===== src/rtl/dcm_rst_ctrl_pkg.sv =====
// Shared types and widths for the DCM reset sequencer.
// Optional build macro used by this block: DCM_LOCK_FILTER_EN.
package dcm_rst_ctrl_pkg;

  localparam int unsigned STATE_W   = 3;
  localparam int unsigned RETRY_W   = 4;
  localparam int unsigned RETRY_MAX = 15;

  typedef enum logic [STATE_W-1:0] {
    ST_RST_DCM   = 3'd0,
    ST_WAIT_LOCK = 3'd1,
    ST_SETTLE    = 3'd2,
    ST_RUN       = 3'd3,
    ST_FAIL      = 3'd4
  } state_e;

  // Largest of three cycle counts; sizes the shared cycle counter.
  function automatic int unsigned max3(input int unsigned a, input int unsigned b,
                                       input int unsigned c);
    int unsigned m;
    m = a;
    if (b > m) m = b;
    if (c > m) m = c;
    return m;
  endfunction

endpackage


===== src/rtl/dcm_rst_ctrl_if.sv =====
// DCM lock/reset interface: the sequencer (master) drives resets and status,
// the DCM side (slave) supplies LOCKED.
interface dcm_rst_ctrl_if;
  import dcm_rst_ctrl_pkg::*;

  logic               locked_in;
  logic               dcm_rst;
  logic               chip_rst;
  logic [RETRY_W-1:0] retry_cnt;
  logic               fail;
  logic [STATE_W-1:0] state_o;

  modport master (
    input  locked_in,
    output dcm_rst, chip_rst, retry_cnt, fail, state_o
  );

  modport slave (
    output locked_in,
    input  dcm_rst, chip_rst, retry_cnt, fail, state_o
  );
endinterface


===== src/rtl/dcm_rst_ctrl_lock_sync.sv =====
// Two-flop synchronizer bringing the asynchronous DCM LOCKED into the clk domain.
module lock_sync (
  input  logic clk,
  input  logic reset,
  input  logic d,
  output logic q
);
  logic [1:0] sync_q;

  always_ff @(posedge clk) begin
    if (reset) sync_q <= 2'b00;
    else       sync_q <= {sync_q[0], d};
  end

  assign q = sync_q[1];
endmodule


===== src/rtl/dcm_rst_ctrl.sv =====
// DCM reset sequencer: pulses dcm_rst, waits for lock with timeout/retries,
// settles, then releases chip_rst. DCM_LOCK_FILTER_EN debounces lock loss in RUN.
module dcm_rst_ctrl
  import dcm_rst_ctrl_pkg::*;
#(
  parameter int unsigned RST_PULSE_CYCLES = 4,
  parameter int unsigned LOCK_TIMEOUT     = 65535,
  parameter int unsigned SETTLE_CYCLES    = 1024,
  parameter int unsigned MAX_RETRIES      = 7
) (
  input  logic          clk,
  input  logic          reset,
  dcm_rst_ctrl_if.master bus
);

  localparam int unsigned CNT_MAX = max3(RST_PULSE_CYCLES, LOCK_TIMEOUT, SETTLE_CYCLES);
  localparam int unsigned CNT_W   = (CNT_MAX > 2) ? $clog2(CNT_MAX) : 1;

  state_e             state_q, state_d;
  logic [CNT_W-1:0]   cnt_q, cnt_d;
  logic [RETRY_W-1:0] retry_q, retry_d;
  logic               dcm_rst_q, chip_rst_q, fail_q;
  logic               locked_s;
  logic               lock_lost_c;

  lock_sync u_lock_sync (
    .clk   (clk),
    .reset (reset),
    .d     (bus.locked_in),
    .q     (locked_s)
  );

`ifdef DCM_LOCK_FILTER_EN
  localparam int unsigned FILT_LEN = 4;

  logic [1:0] filt_q, filt_d;

  // Lock counts as lost only on the FILT_LEN-th consecutive low cycle in RUN.
  always_comb begin
    filt_d      = 2'b00;
    lock_lost_c = 1'b0;
    if (state_q == ST_RUN && !locked_s) begin
      if (filt_q == 2'(FILT_LEN - 1)) lock_lost_c = 1'b1;
      else                            filt_d      = filt_q + 2'(1);
    end
  end

  always_ff @(posedge clk) begin
    if (reset) filt_q <= 2'b00;
    else       filt_q <= filt_d;
  end
`else
  assign lock_lost_c = !locked_s;
`endif

  always_ff @(posedge clk) begin
    if (reset) begin
      state_q <= ST_RST_DCM;
      cnt_q   <= '0;
      retry_q <= '0;
    end else begin
      state_q <= state_d;
      cnt_q   <= cnt_d;
      retry_q <= retry_d;
    end
  end

  always_comb begin
    state_d = state_q;
    cnt_d   = cnt_q;
    retry_d = retry_q;
    unique case (state_q)
      ST_RST_DCM: begin
        if (cnt_q == CNT_W'(RST_PULSE_CYCLES - 1)) begin
          state_d = ST_WAIT_LOCK;
          cnt_d   = '0;
        end else begin
          cnt_d = cnt_q + CNT_W'(1);
        end
      end
      ST_WAIT_LOCK: begin
        if (locked_s) begin
          state_d = ST_SETTLE;
          cnt_d   = '0;
        end else if (cnt_q == CNT_W'(LOCK_TIMEOUT - 1)) begin
          cnt_d   = '0;
          retry_d = (retry_q == RETRY_W'(RETRY_MAX)) ? retry_q : retry_q + RETRY_W'(1);
          state_d = (retry_q == RETRY_W'(MAX_RETRIES - 1)) ? ST_FAIL : ST_RST_DCM;
        end else begin
          cnt_d = cnt_q + CNT_W'(1);
        end
      end
      ST_SETTLE: begin
        if (!locked_s) begin
          state_d = ST_RST_DCM;
          cnt_d   = '0;
        end else if (cnt_q == CNT_W'(SETTLE_CYCLES - 1)) begin
          state_d = ST_RUN;
          cnt_d   = '0;
        end else begin
          cnt_d = cnt_q + CNT_W'(1);
        end
      end
      ST_RUN: begin
        cnt_d = '0;
        if (lock_lost_c) begin
          state_d = ST_RST_DCM;
          retry_d = '0;
        end
      end
      ST_FAIL: begin
        cnt_d = '0;
      end
      default: begin
        state_d = ST_RST_DCM;
        cnt_d   = '0;
      end
    endcase
  end

  // Outputs decoded from the next state so they are glitch-free and track state_q.
  always_ff @(posedge clk) begin
    if (reset) begin
      dcm_rst_q  <= 1'b1;
      chip_rst_q <= 1'b1;
      fail_q     <= 1'b0;
    end else begin
      dcm_rst_q  <= (state_d == ST_RST_DCM) || (state_d == ST_FAIL);
      chip_rst_q <= (state_d != ST_RUN);
      fail_q     <= (state_d == ST_FAIL);
    end
  end

  assign bus.dcm_rst   = dcm_rst_q;
  assign bus.chip_rst  = chip_rst_q;
  assign bus.fail      = fail_q;
  assign bus.retry_cnt = retry_q;
  assign bus.state_o   = state_q;

endmodule

===== src/flat_wrapper.sv =====
// flat-port wrapper written by rule: the top's interface ports become plain ports
module dcm_rst_ctrl_flat import dcm_rst_ctrl_pkg::*;
#(
  parameter int unsigned RST_PULSE_CYCLES = 4,
  parameter int unsigned LOCK_TIMEOUT     = 65535,
  parameter int unsigned SETTLE_CYCLES    = 1024,
  parameter int unsigned MAX_RETRIES      = 7
)
  (clk, reset, bus_locked_in, bus_dcm_rst, bus_chip_rst, bus_retry_cnt, bus_fail, bus_state_o);
  dcm_rst_ctrl_if bus_i ();
  input  logic clk;
  input  logic reset;
  input wire logic [$bits(bus_i.locked_in)-1:0] bus_locked_in;
  output wire logic [$bits(bus_i.dcm_rst)-1:0] bus_dcm_rst;
  output wire logic [$bits(bus_i.chip_rst)-1:0] bus_chip_rst;
  output wire logic [$bits(bus_i.retry_cnt)-1:0] bus_retry_cnt;
  output wire logic [$bits(bus_i.fail)-1:0] bus_fail;
  output wire logic [$bits(bus_i.state_o)-1:0] bus_state_o;
  assign bus_i.locked_in = bus_locked_in;
  assign bus_dcm_rst = bus_i.dcm_rst;
  assign bus_chip_rst = bus_i.chip_rst;
  assign bus_retry_cnt = bus_i.retry_cnt;
  assign bus_fail = bus_i.fail;
  assign bus_state_o = bus_i.state_o;
  dcm_rst_ctrl #(.RST_PULSE_CYCLES(RST_PULSE_CYCLES), .LOCK_TIMEOUT(LOCK_TIMEOUT), .SETTLE_CYCLES(SETTLE_CYCLES), .MAX_RETRIES(MAX_RETRIES)) u_core (.clk(clk), .reset(reset), .bus(bus_i));
endmodule

===== config.mk =====
export PLATFORM = asap7
export DESIGN_NAME = dcm_rst_ctrl_flat
export DESIGN_NICKNAME = d
export VERILOG_FILES = /design/src/rtl/dcm_rst_ctrl_pkg.sv /design/src/rtl/dcm_rst_ctrl_if.sv /design/src/rtl/dcm_rst_ctrl_lock_sync.sv /design/src/rtl/dcm_rst_ctrl.sv /design/src/flat_wrapper.sv
export SDC_FILE = /design/constraint.sdc
export NUM_CORES = 1
export LEC_CHECK = 0
export ABC_AREA = 1
export BUFFER_PORTS_ARGS = -buffer_cell BUFx2_ASAP7_75t_R
export CORE_UTILIZATION = 55
export CORNER = BC
export CTS_CLUSTER_SIZE = 16
export DETAILED_ROUTE_END_ITERATION = 12
export PLACE_DENSITY = 0.75
export SLEW_MARGIN = 20
export SYNTH_ARGS = -nofsm -noshare
export SYNTH_HDL_FRONTEND = slang
export SYNTH_SLANG_ARGS = --single-unit

===== constraint.sdc =====
# times in ps, capacitances in fF
create_clock -name clk -period 260 [get_ports clk]
set_input_delay 13 -clock clk [delete_from_list [all_inputs] [get_ports clk]]
set_output_delay 13 -clock clk [all_outputs]
set_load 1 [all_outputs]

Word-level counts from Yosys, hierarchy flattened
Cells that the tools add are included.
Word-level totals
  bits in registers: 28
  latch bits: 0
  memory bits (writable): 0
  memory bits (read-only): 0
  input bits: 3
  memories: 0
Cells by class
  add/sub/neg operators: 2
  $mul: 0
  divide/modulo/power cells: 0
  magnitude comparators: 0
  equality and inequality tests: 15
  shift-type cells: 0
  multiplexer cells: 19
  bitwise logic cells: 0
  reductions and logical operators: 5
Operator list (number)
  16-bit two-way mux: 5
  16-bit case mux with 3 select lines: 1
  3-bit two-way mux: 7
  16-bit by 1-bit adder with 16-bit output (second input constant): 1
  16-bit by 10-bit == test with 1-bit output (second input constant): 1
  16-bit == test (second input constant): 1
  16-bit by 2-bit == test with 1-bit output (second input constant): 1
  4-bit two-way mux: 4
  3-bit case mux with 5 select lines: 1
  4-bit case mux with 2 select lines: 1
  3-bit by 2-bit == test with 1-bit output (second input constant): 2
  3-bit == test (second input constant): 2
  3-bit zero test: 2
  2-bit inequality test (second input constant): 3
  5-bit AND reduction: 1
  4-bit by 1-bit adder with 4-bit output (second input constant): 1
  4-bit by 3-bit == test with 1-bit output (second input constant): 1
  4-bit == test (second input constant): 1
  3-bit by 1-bit == test with 1-bit output (second input constant): 1
  3-bit by 2-bit inequality test with 1-bit output (second input constant): 1
  2-bit by 1-bit inequality test with 1-bit output (second input constant): 1
  2-bit nonzero test: 1
  1-bit logical OR: 1

Longest topological paths before layout
Gate-level depths: netlist of run 1.
  depth after elaboration: 7
  depth in mapped cells: 9
  depth with buffers taken out: 8

By module
Synthesis of run 1 repeated with hierarchy kept, for this count alone.
Second synthesis, totals
  cell total of the unflattened synthesis: 203
  area total of the unflattened synthesis: 25.034 µm²
By module, submodules not included
  dcm_rst_ctrl: times used 1, cells each 197, area an instance 24.057 µm², seq. area each 7.290 µm²
  lock_sync: times used 1, cells each 6, area an instance 0.977 µm², seq. area each 0.583 µm²

Worst setup path after synthesis of run 1
Ideal clock, no wire load.
  kind: register to register
  from: reg u_core.cnt_q[2]
  to: reg u_core.cnt_q[10]
  library setup time: 15.3 ps
  data arrival time: 187.5 ps
  required time: 244.7 ps
  path slack: 57.2 ps
  cell stages (with the launch flop): 10
  clock period less this slack: 202.8 ps
  path through: DFFHQNx1 NOR2x2 NAND2x2 NOR2x2 INVx2 OAI21x1 NAND2x1 OAI21x1 BUFx12f NOR2x2
Between the ends
  cells in the longest elaborated chain, start to end: 4
Ends and longest elaborated chain
  start: declaration: line dcm_rst_ctrl.sv:20  | logic [CNT_W-1:0] cnt_q, cnt_d;
  start signal: assignment: line dcm_rst_ctrl.sv:63  | cnt_q <= cnt_d;
  16-bit by 1-bit adder with 16-bit output (tied with other cells): line dcm_rst_ctrl.sv:78, dcm_rst_ctrl.sv:90, dcm_rst_ctrl.sv:101
  16-bit two-way mux (on tied branches): line dcm_rst_ctrl.sv:97, dcm_rst_ctrl.sv:85
  16-bit two-way mux (on tied branches): line dcm_rst_ctrl.sv:94, dcm_rst_ctrl.sv:82
  16-bit case mux with 3 select lines (*): line dcm_rst_ctrl.sv:72  | unique case (state_q)
Mark *: on every way between the ends. The rest lies on a longest branch, timed or not.
A chain may end at the register's enable or synchronous reset.

Worst setup path in the final report of run 1
  from: reg u_core.cnt_q[2]
  to: reg u_core.cnt_q[0]
Between the ends
  cells in the longest elaborated chain, start to end: 4
Ends and longest elaborated chain (line)
  16-bit by 10-bit == test with 1-bit output or 16-bit == test (tied branches): dcm_rst_ctrl.sv:97, dcm_rst_ctrl.sv:85
  16-bit two-way mux (on tied branches): dcm_rst_ctrl.sv:97, dcm_rst_ctrl.sv:85
  16-bit two-way mux (on tied branches): dcm_rst_ctrl.sv:94, dcm_rst_ctrl.sv:82
  16-bit case mux with 3 select lines (*): dcm_rst_ctrl.sv:72
Marks and branches as above.

==> flow_summary.toml, run 1 <==
[run_status]
status = "finished clean"

[critical_path]
crit_type = "reg2reg"
r2r-start = "u_core.cnt_q[2]$_SDFF_PP0_"
slowest_delay_ps = 57
cp.arrival_ps = 248
crit_fanout = 13
endpoint_kind = "flip-flop"
startpoint = "u_core.cnt_q[2]$_SDFF_PP0_"
rr_worst_depth = 9
cp_slowest_cell = "DFFHQNx1"
required_ps = 291
crit_chain = "NOR2x2 > NAND2x2 > NOR2x2 > INVx2 > OAI21x1 > NAND2x1 > OAI21x1 > BUFx6f > NOR2x1"
crit_path_start_kind = "flip-flop"

[hold_path]
hold_start = "bus_locked_in"
worstHoldPathType = "in2reg"
hold_depth = 4

[power]
p_sw_mw = 0.101
p_leak_nw = 17.5
p_sw_share_pct = 30.1
clkPwrFrac_pct = 27.0
combPwrFrac_pct = 20.6
ir_worst_vdd_mv = 2.70
seqPwrFrac_pct = 52.4
p_int_mw = 0.235
p_per_area_nw_per_um2 = 11700

[clocking]
clkSinkCount = 27
htree_num_levels = 1
cts_setup_buffers = 0
cts_buffers = 3
clk_root_buffer_cell = "BUFx2"
clock_latency_ps = 38
cts_tree = "done"
cts_buffer_depth = 2
clkTransAtPathRegs_ps = 34

[global_routing]
grt_max_degree = 16
gr-usage-all-layers_pct = 5.87
grt-ovfl-total = 0
grt_pass1_vias = 1489
grt_pass1_wl_um = 608

[timing]
clock.fmax_mhz = 4610
setup_tns_ps = 0
min_period_ps = 217
layout_setup_ws_ps = 43.2
slew_headroom_pct = 83.7
finalCritPeriodShare_pct = 83.4
worst_pin_slew_ps = 52.0
rsz0062_at_grt = "false"
setup-violations-final = 0
hold_violations = 0
drv_slew = 0
timing.hold.ws_ps = 7.65
finClkSkew_ps = 3.58

[synthesis]
ys_seq_elements = 27
synth_top_area_share_pct = 30.4
syn_area_um2 = 25.9
ys_seq_area_share_pct = 30.4
synth_area_leaders = "DFFHQNx1 30%, NOR2x1 11%, NAND2x1 9.1%, NOR2x2 7.9%, NAND3x1 4.3%"
synth_top_area_cell = "DFFHQNx1"
synthesis.nets = 207
syn_avg_cell_area_um2 = 0.127
synthDistinctLibCells = 29
yosysWarnings = 1
synthCells = 204

[cells_and_area]
diodes = 0
fillers = 245
final_cell_mix = "34 x NOR2x1, 27 x NAND2x1, 27 x DFFHQNx1"
final_common_cell = "NOR2x1"
fin_cells = 271
syn2layout_area_growth_pct = 10.5
fin_nets = 225
finalCoreUtilization_pct = 62.3
drive_above_1_share_pct = 34.4

[flow_run]
cap_viol_max_count = 0

[routing]
ant_nets = 0
wirelength_um = 339
drtIter0Drc = 16
drc_errors = 0
via_count = 1461
viasPerCell = 5.39
drtPass1Iterations = 4
detail_route.wl_per_cell_um = 1.25

[floorplan]
coreArea_um2 = 45.9
io_pins = 13
die_y_um = 8.86
start_util_pct = 56.4
fp.dieW_um = 8.86
die_area_um2 = 78.5
row_count = 25

[placed_design]
port_buffers = 12
placed_cells = 262
hpwl_um = 283
pre_cts_ws_ps = 46.7
place_congestion = 0.562
worst max-delay path, delay by kind of cell (launching register included):
kind / cells / cell delay, ps
AND/OR/NAND/NOR: 5 / 77
buffers and inverters: 2 / 39
AO/OA/AOI/OAI: 2 / 29
flip-flops: 1 / 57
metal layers:
layer | wire length, um | vias to the layer above | GRT usage [%]
M3 | 180 | 32 | 12.8
M1 | - | 653 | -
M2 | 132 | 766 | 12.3
M5 | 7 | 0 | 1.50
M7 | 0 | - | 0
M4 | 17 | 10 | 1.59
M6 | 0 | 0 | 0
synth_stat cells:
master and number:
NOR2x1 34, DFFHQNx1 27, NAND2x1 27, INVx1 24, NOR2x2 14, AOI21x1 9
AND2x2 8, NAND3x1 7, OAI21x1 7, XOR2x2 7, XNOR2x2 6, AND3x1 4
INVx2 4, NAND2x2 3, OA21x2 3, OR2x2 3, AND4x1 2, BUFx2 2
BUFx3 2, NOR3x1 2, AND2x4 1, AND4x2 1, BUFx12f 1, INVx5 1
INVx8 1, NAND3x2 1, OA211x2 1, OR3x1 1, OR4x1 1
final cells by class:
class                   instances  area [um^2]  share of cell area [%]
inverters                      30         1.53                    5.35
multi-input cells             142         15.9                    55.6
flip-flops and latches         27         7.87                    27.5
well taps                      50         1.46                    5.10
clock buffers                   4        0.452                    1.58
repair buffers                 18         1.39                    4.84
flip-flops by register name, indices dropped and copies added, names as in the netlist:
signal / count
u_core.cnt_q: 16
u_core.bus.dcm_rst: 1
u_core.bus.state_o: 3
u_core.bus.chip_rst: 1
u_core.u_lock_sync.sync_q: 2
u_core.bus.retry_cnt: 4
power by group through the flow:
| stage | sequential [mW] | combinational [mW] | clock [mW] |
|---|---|---|---|
| global route | 0.177 | 0.0722 | 0.0957 |
| detailed placement | 0.182 | 0.0677 | 0 |
| finish | 0.176 | 0.0691 | 0.0906 |
| CTS | 0.176 | 0.0697 | 0.0917 |
| floorplan | 0.182 | 0.0640 | 0 |
| global placement | 0.182 | 0.0674 | 0 |
logic make-up after synthesis:
group,synth area share (%)
AO/OA/AOI/OAI,8.85
XOR/XNOR,8.06
buffers and inverters,8.17
flip-flops,30.4
AND/OR/NAND/NOR,44.5
worst paths after layout:
path / end / slack [ps]
worst min register to register: u_core.u_lock_sync.sync_q[1]$_SDFF_PP0_ / 32
worst max register to register: u_core.cnt_q[0]$_SDFF_PP0_ / 43
worst min-delay path: u_core.u_lock_sync.sync_q[0]$_SDFF_PP0_ / 8
worst max-delay path: u_core.cnt_q[0]$_SDFF_PP0_ / 43
repair_timing:
item                      4_1_cts  5_1_grt
gates resized for setup         0        0
hold endpoints to repair        6        0
hold buffers                    5        0
through the flow:
stage / cell area (um^2) / power, mW
finish: 28.6 / 0.336
global route: 28.6 / 0.345
CTS: 28.6 / 0.338
detailed placement: 27.8 / 0.250
global placement: 27.8 / 0.249
floorplan: 25.9 / 0.245
Power figures use the tool's default switching activity.
==> inputs of run 2 (changes only) <==
--- a/config.mk
+++ b/config.mk
@@ -5,13 +5,13 @@
 export SDC_FILE = /design/constraint.sdc
 export NUM_CORES = 1
 export LEC_CHECK = 0
-export ABC_AREA = 1
+export ABC_AREA = 0
 export BUFFER_PORTS_ARGS = -buffer_cell BUFx2_ASAP7_75t_R
 export CORE_UTILIZATION = 55
 export CORNER = BC
 export CTS_CLUSTER_SIZE = 16
 export DETAILED_ROUTE_END_ITERATION = 12
-export PLACE_DENSITY = 0.75
+export PLACE_DENSITY = 0.76
 export SLEW_MARGIN = 20
 export SYNTH_ARGS = -nofsm -noshare
 export SYNTH_HDL_FRONTEND = slang
==> constraint.sdc (replaced) <==
# times in ps, capacitances in fF
create_clock -name clk -period 210 [get_ports clk]
set_input_delay 10.5 -clock clk [delete_from_list [all_inputs] [get_ports clk]]
set_output_delay 10.5 -clock clk [all_outputs]
set_load 1 [all_outputs]
==> run 2 against run 1 <==
Global-route usage is 0.82 points higher. Clock skew rose by 0.59 ps. Worst setup slack worse by 37 ps. Area after synthesis shrank 25%. Clock power decreased by 9.6%.
==> flow_summary.toml, run 2 <==
[critical_path]
cp.arrival_ps = 243
rr_worst_depth = 5
r2r-start = "u_core.cnt_q[13]$_SDFF_PP0_"
slowest_delay_ps = 49
crit_type = "reg2reg"
crit_path_start_kind = "flip-flop"
rrSetupSlack_ps = 6
cp_slowest_cell = "DFFHQNx1"
crit_fanout = 11
endpoint_kind = "flip-flop"
worstReg2RegEnd = "u_core.cnt_q[9]$_SDFF_PP0_"
required_ps = 249
crit_chain = "OR4x2 > OR5x1 > OAI21x1 > NAND3x1 > AND4x2"

[synthesis]
synth_top_area_cell = "DFFHQNx1"
ys_seq_area_share_pct = 40.7
yosys.area_share.simple_pct = 36.7
ys_seq_elements = 27
synthesis.nets = 149
synth_xor_area_share_pct = 3.39
syn_area_um2 = 19.4
syn_avg_cell_area_um2 = 0.133
synth_area_leaders = "DFFHQNx1 41%, AND4x2 6.6%, NAND2x1 4.5%, NOR2x1 4.5%, OR3x1 4.5%"
synthDistinctLibCells = 28
yosys-top-cells-count = "27 x DFFHQNx1, 17 x INVx1, 11 x AND4x2"
synth_most_common_cell = "DFFHQNx1"
synth_comb_area_leader = "simple AND/OR/NAND/NOR gates"
synth-main-ff-cell = "DFFHQNx1"
yosysWarnings = 1
synthCells = 146
synth_compound_area_share_pct = 13.9
synthAdderAreaFrac_pct = 0
synthArstFlopShare_pct = 0
synth_top_area_share_pct = 40.7

[routing]
drtIter0Drc = 31
via_count = 1378
wirelength_um = 322
viasPerCell = 6.29
ant_nets = 0
drtPass1Iterations = 2
drc_errors = 0
detail_route.wl_per_cell_um = 1.47

[hold_path]
worstHoldPathType = "in2reg"
hold_depth = 4
holdPathEnd = "u_core.bus.dcm_rst$_SDFF_PP1_"
hold_start = "reset"

[clocking]
cts_tree = "done"
cts_resized = 0
cts_setup_buffers = 0
clock_latency_ps = 38
clk_root_buffer_cell = "BUFx2"
htree_num_levels = 1
cts_hold_buf = 4
cts_buffer_depth = 2
clkSinkCount = 27
clkTransAtPathRegs_ps = 32
cts_buffers = 3

[run_status]
status = "finished clean"

[cells_and_area]
final_common_cell = "DFFHQNx1"
seq_area_um2 = 7.87
fillers = 180
fin_area_um2 = 23.1
multiInputGateArea_um2 = 10.4
fin_nets = 181
diodes = 0
finalCoreUtilization_pct = 69.1
syn2layout_area_growth_pct = 19.1
fin_cells = 219
final_cell_mix = "27 x DFFHQNx1, 20 x BUFx2, 17 x INVx1"
drive_above_1_share_pct = 39.5
regMostFlops = "u_core.cnt_q"
largest_register_ff_count = 16

[flow_run]
cap_viol_max_count = 0

[timing]
drv_slew = 0
layout_setup_ws_ps = 6.12
setup-violations-final = 0
rsz0062_at_grt = "false"
finClkSkew_ps = 4.17
worst_pin_slew_ps = 67.8
slew_headroom_pct = 78.8
timing.hold.ws_ps = 0.495
hold_violations = 0
finalCritPeriodShare_pct = 97.1
min_period_ps = 204
setup_tns_ps = 0
clock.fmax_mhz = 4900

[placed_design]
port_buffers = 12
hpwl_um = 241
placed_cells = 211
post_dp_cell_area_um2 = 22.5
pre_cts_ws_ps = 5.04
place_congestion = 0.471

[global_routing]
grt-ovfl-total = 0
gr-usage-all-layers_pct = 6.68
grt_max_degree = 15
grt_pass1_wl_um = 530
grt_pass1_vias = 1319

[floorplan]
fp.dieW_um = 7.93
coreArea_um2 = 33.4
io_pins = 13
die_area_um2 = 62.9
start_util_pct = 58.0
row_count = 21
die_y_um = 7.93

[power]
p_per_area_nw_per_um2 = 15400
ir_worst_vdd_mv = 11.3
p_leak_nw = 15.2
finalPower_mw = 0.355
==> run 2: power breakdown <==
part,switching (mW),total [mW],internal (mW)
combinational,0.0350,0.0615,0.0265
clock,0.0562,0.0819,0.0257
sequential,0.00748,0.211,0.204
total,0.0987,0.355,0.256
==> run 2: layout make-up <==
class / count / area share [%]
multi-input cells: 98 / 45.3
flip-flops and latches: 27 / 34.2
repair buffers: 31 / 10.8
well taps: 42 / 5.31
inverters: 17 / 3.23
clock buffers: 4 / 1.27
==> run 2: logic make-up after synthesis <==
| logic type | after synthesis |
|---|---|
| simple gates | 71 |
| compound gates | 23 |
| buf+inv | 21 |
| xor+xnor | 4 |
| flops | 27 |
==> run 2: how the worst max path moves through the flow <==
| stage | startpoint | to | slack (ps) | cells past startpoint |
|---|---|---|---|---|
| floorplan | u_core.cnt_q[5]$_SDFF_PP0_ | u_core.cnt_q[13]$_SDFF_PP0_ | 10 | 5 |
| global placement | u_core.cnt_q[13]$_SDFF_PP0_ | u_core.cnt_q[12]$_SDFF_PP0_ | 8 | 5 |
| detailed placement | u_core.cnt_q[13]$_SDFF_PP0_ | u_core.cnt_q[12]$_SDFF_PP0_ | 5 | 5 |
| CTS | u_core.cnt_q[13]$_SDFF_PP0_ | u_core.cnt_q[7]$_SDFF_PP0_ | 7 | 5 |
| global route | u_core.cnt_q[13]$_SDFF_PP0_ | u_core.cnt_q[9]$_SDFF_PP0_ | 1 | 5 |
| finish | u_core.cnt_q[13]$_SDFF_PP0_ | u_core.cnt_q[9]$_SDFF_PP0_ | 6 | 5 |
==> run 2: worst max-delay path, delay by kind of cell, from the launching register on <==
kind	cells	cell delay [ps]
AND/OR/NAND/NOR	4	132
flip-flops	1	49
AO/OA/AOI/OAI	1	23
==> run 2: routing by layer <==
| layer | global-route usage, % | routed length [um] | up-vias |
|---|---|---|---|
| M7 | 0 | 0 | - |
| M6 | 0 | 0 | 0 |
| M5 | 1.21 | 4 | 0 |
| M4 | 2.48 | 20 | 7 |
| M3 | 16.1 | 177 | 48 |
| M2 | 12.2 | 119 | 746 |
| M1 | - | - | 577 |
==> inputs of run 3 (changes only) <==
--- a/config.mk
+++ b/config.mk
@@ -12,6 +12,7 @@
 export CTS_CLUSTER_SIZE = 16
 export DETAILED_ROUTE_END_ITERATION = 12
 export PLACE_DENSITY = 0.76
+export SETUP_SLACK_MARGIN = 10.0
 export SLEW_MARGIN = 20
 export SYNTH_ARGS = -nofsm -noshare
 export SYNTH_HDL_FRONTEND = slang
==> run 3 against run 2 <==
Global-route usage hardly changed. Die area stayed put. Register-to-register slack better by 8 ps. Cell count is 0.91% higher. Critical path type unchanged. Maximum frequency is 4.3% higher.
==> flow_summary.toml, run 3 (synthesized netlist as in run 2, its figures left out) <==
[run_status]
status = "finished clean"

[global_routing]
grt_pass1_vias = 1346
grt_pass1_wl_um = 540
grt-ovfl-total = 0
grt_max_degree = 15
gr-usage-all-layers_pct = 6.73

[timing]
setup_tns_ps = 0
setup-violations-final = 0
finClkSkew_ps = 3.90
clock.fmax_mhz = 5120
slew_headroom_pct = 86.0
finalCritPeriodShare_pct = 93.1
min_period_ps = 195
drv_slew = 0
timing.hold.ws_ps = 1.28
hold_violations = 0
rsz0062_at_grt = "false"
layout_setup_ws_ps = 14.5
worst_pin_slew_ps = 44.9

[routing]
drc_errors = 0
drtPass1Iterations = 2
viasPerCell = 6.22
drtIter0Drc = 30
via_count = 1375
wirelength_um = 325
ant_nets = 0
detail_route.wl_per_cell_um = 1.47

[hold_path]
hold_start = "reset"
worstHoldPathType = "in2reg"

[critical_path]
crit_fanout = 5
endpoint_kind = "flip-flop"
cp_slowest_cell = "DFFHQNx1"
crit_type = "reg2reg"
cpLargestDelayFamily = "simple AND/OR/NAND/NOR gates"
startpoint = "u_core.cnt_q[12]$_SDFF_PP0_"
r2r-start = "u_core.cnt_q[12]$_SDFF_PP0_"
crit_chain = "OR4x2 > OR5x1 > OAI21x1 > AO31x2 > NOR2x1"
required_ps = 247
slowest_delay_ps = 46
cp.arrival_ps = 233
cp_num_buf_inv = 0
crit_path_start_kind = "flip-flop"

[clocking]
clock_latency_ps = 39
clkSinkCount = 27
cts_tree = "done"
clkTransAtPathRegs_ps = 34
cts_buffers = 3
htree_num_levels = 1
cts_buffer_depth = 2
clk_root_buffer_cell = "BUFx2"

[placed_design]
place_congestion = 0.468
port_buffers = 12
hpwl_um = 242
pre_cts_ws_ps = 6.03

[floorplan]
row_count = 21
die_y_um = 7.93
start_util_pct = 58.0
io_pins = 13
fp.dieW_um = 7.93
die_area_um2 = 62.9
coreArea_um2 = 33.4

[cells_and_area]
final_cell_mix = "27 x DFFHQNx1, 20 x BUFx2, 17 x INVx1, 17 x BUFx3, 11 x AND4x2"
fin_nets = 183
drive_above_1_share_pct = 40.8
largest_register_ff_count = 16
syn2layout_area_growth_pct = 20.6
final_common_cell = "DFFHQNx1"
diodes = 0
fillers = 199
regMostFlops = "u_core.cnt_q"

[power]
p_leak_nw = 15.6
p_per_area_nw_per_um2 = 15400
ir_worst_vdd_mv = 8.51

[flow_run]
cap_viol_max_count = 0
run 3: cell types whose count changed in the layout (fill, tap and decap cells not counted), sizes merged:
cell | before | now
BUF | 35 | 37
run 3: where the power goes:
group | switching [mW] | internal [mW] | leakage (nW)
clock network | 0.0584 | 0.0257 | 0.174
logic | 0.0365 | 0.0274 | 11.1
registers | 0.00754 | 0.204 | 4.36
total | 0.102 | 0.257 | 15.6
run 3: worst paths after layout:
check / endpoint / depth (start not counted) / slack [ps]
worst max-delay path: u_core.cnt_q[8]$_SDFF_PP0_ / 5 / 15
worst min-delay path: u_core.bus.dcm_rst$_SDFF_PP1_ / 4 / 1
worst max register to register: u_core.cnt_q[8]$_SDFF_PP0_ / 5 / 15
worst min register to register: u_core.u_lock_sync.sync_q[1]$_SDFF_PP0_ / 1 / 32
run 3: layout make-up:
type	instances	area [um^2]	area share [%]
Multi-Input combinational cell	98	10.6	45.3
Sequential cell	27	7.87	33.7
Timing Repair Buffer	33	2.65	11.4
Tap cell	42	1.22	5.24
Inverter	17	0.744	3.18
Clock buffer	4	0.292	1.25
run 3: timing repair:
| item | in CTS | in global routing |
|---|---|---|
| pin swaps | 0 | 4 |
| hold buffers | 4 | 0 |
| gates resized for setup | 0 | 1 |
| endpoints found under the setup margin | 10 | 15 |
| endpoints found under the hold margin | 5 | 0 |
| setup buffers | 0 | 2 |
run 3: stage by stage:
| step | util [%] | std cells | power [mW] | cell area, um^2 |
|---|---|---|---|---|
| final | 70.0 | 221 | 0.359 | 23.4 |
| after CTS | 69.1 | 219 | 0.357 | 23.1 |
| after detailed placement | 67.3 | 211 | 0.279 | 22.5 |
| after global routing | 70.0 | 221 | 0.368 | 23.4 |
| after floorplan | - | 146 | 0.266 | 19.4 |
| after global placement | 67.3 | 211 | 0.278 | 22.5 |
run 3: worst reg2reg max path, stage delays in order, from the launching register on:
cell	delay, ps
DFFHQNx1	46
OR4x2	37
OR5x1	43
OAI21x1	25
AO31x2	31
NOR2x1	13
run 3: layer usage:
| layer | global-route usage [%] | wire length [um] | up-vias |
|---|---|---|---|
| M7 | 0 | 0 | - |
| M6 | 0 | 0 | 0 |
| M5 | 1.86 | 8 | 0 |
| M4 | 1.79 | 20 | 10 |
| M3 | 14.9 | 173 | 40 |
| M2 | 14.0 | 123 | 744 |
| M1 | - | - | 581 |
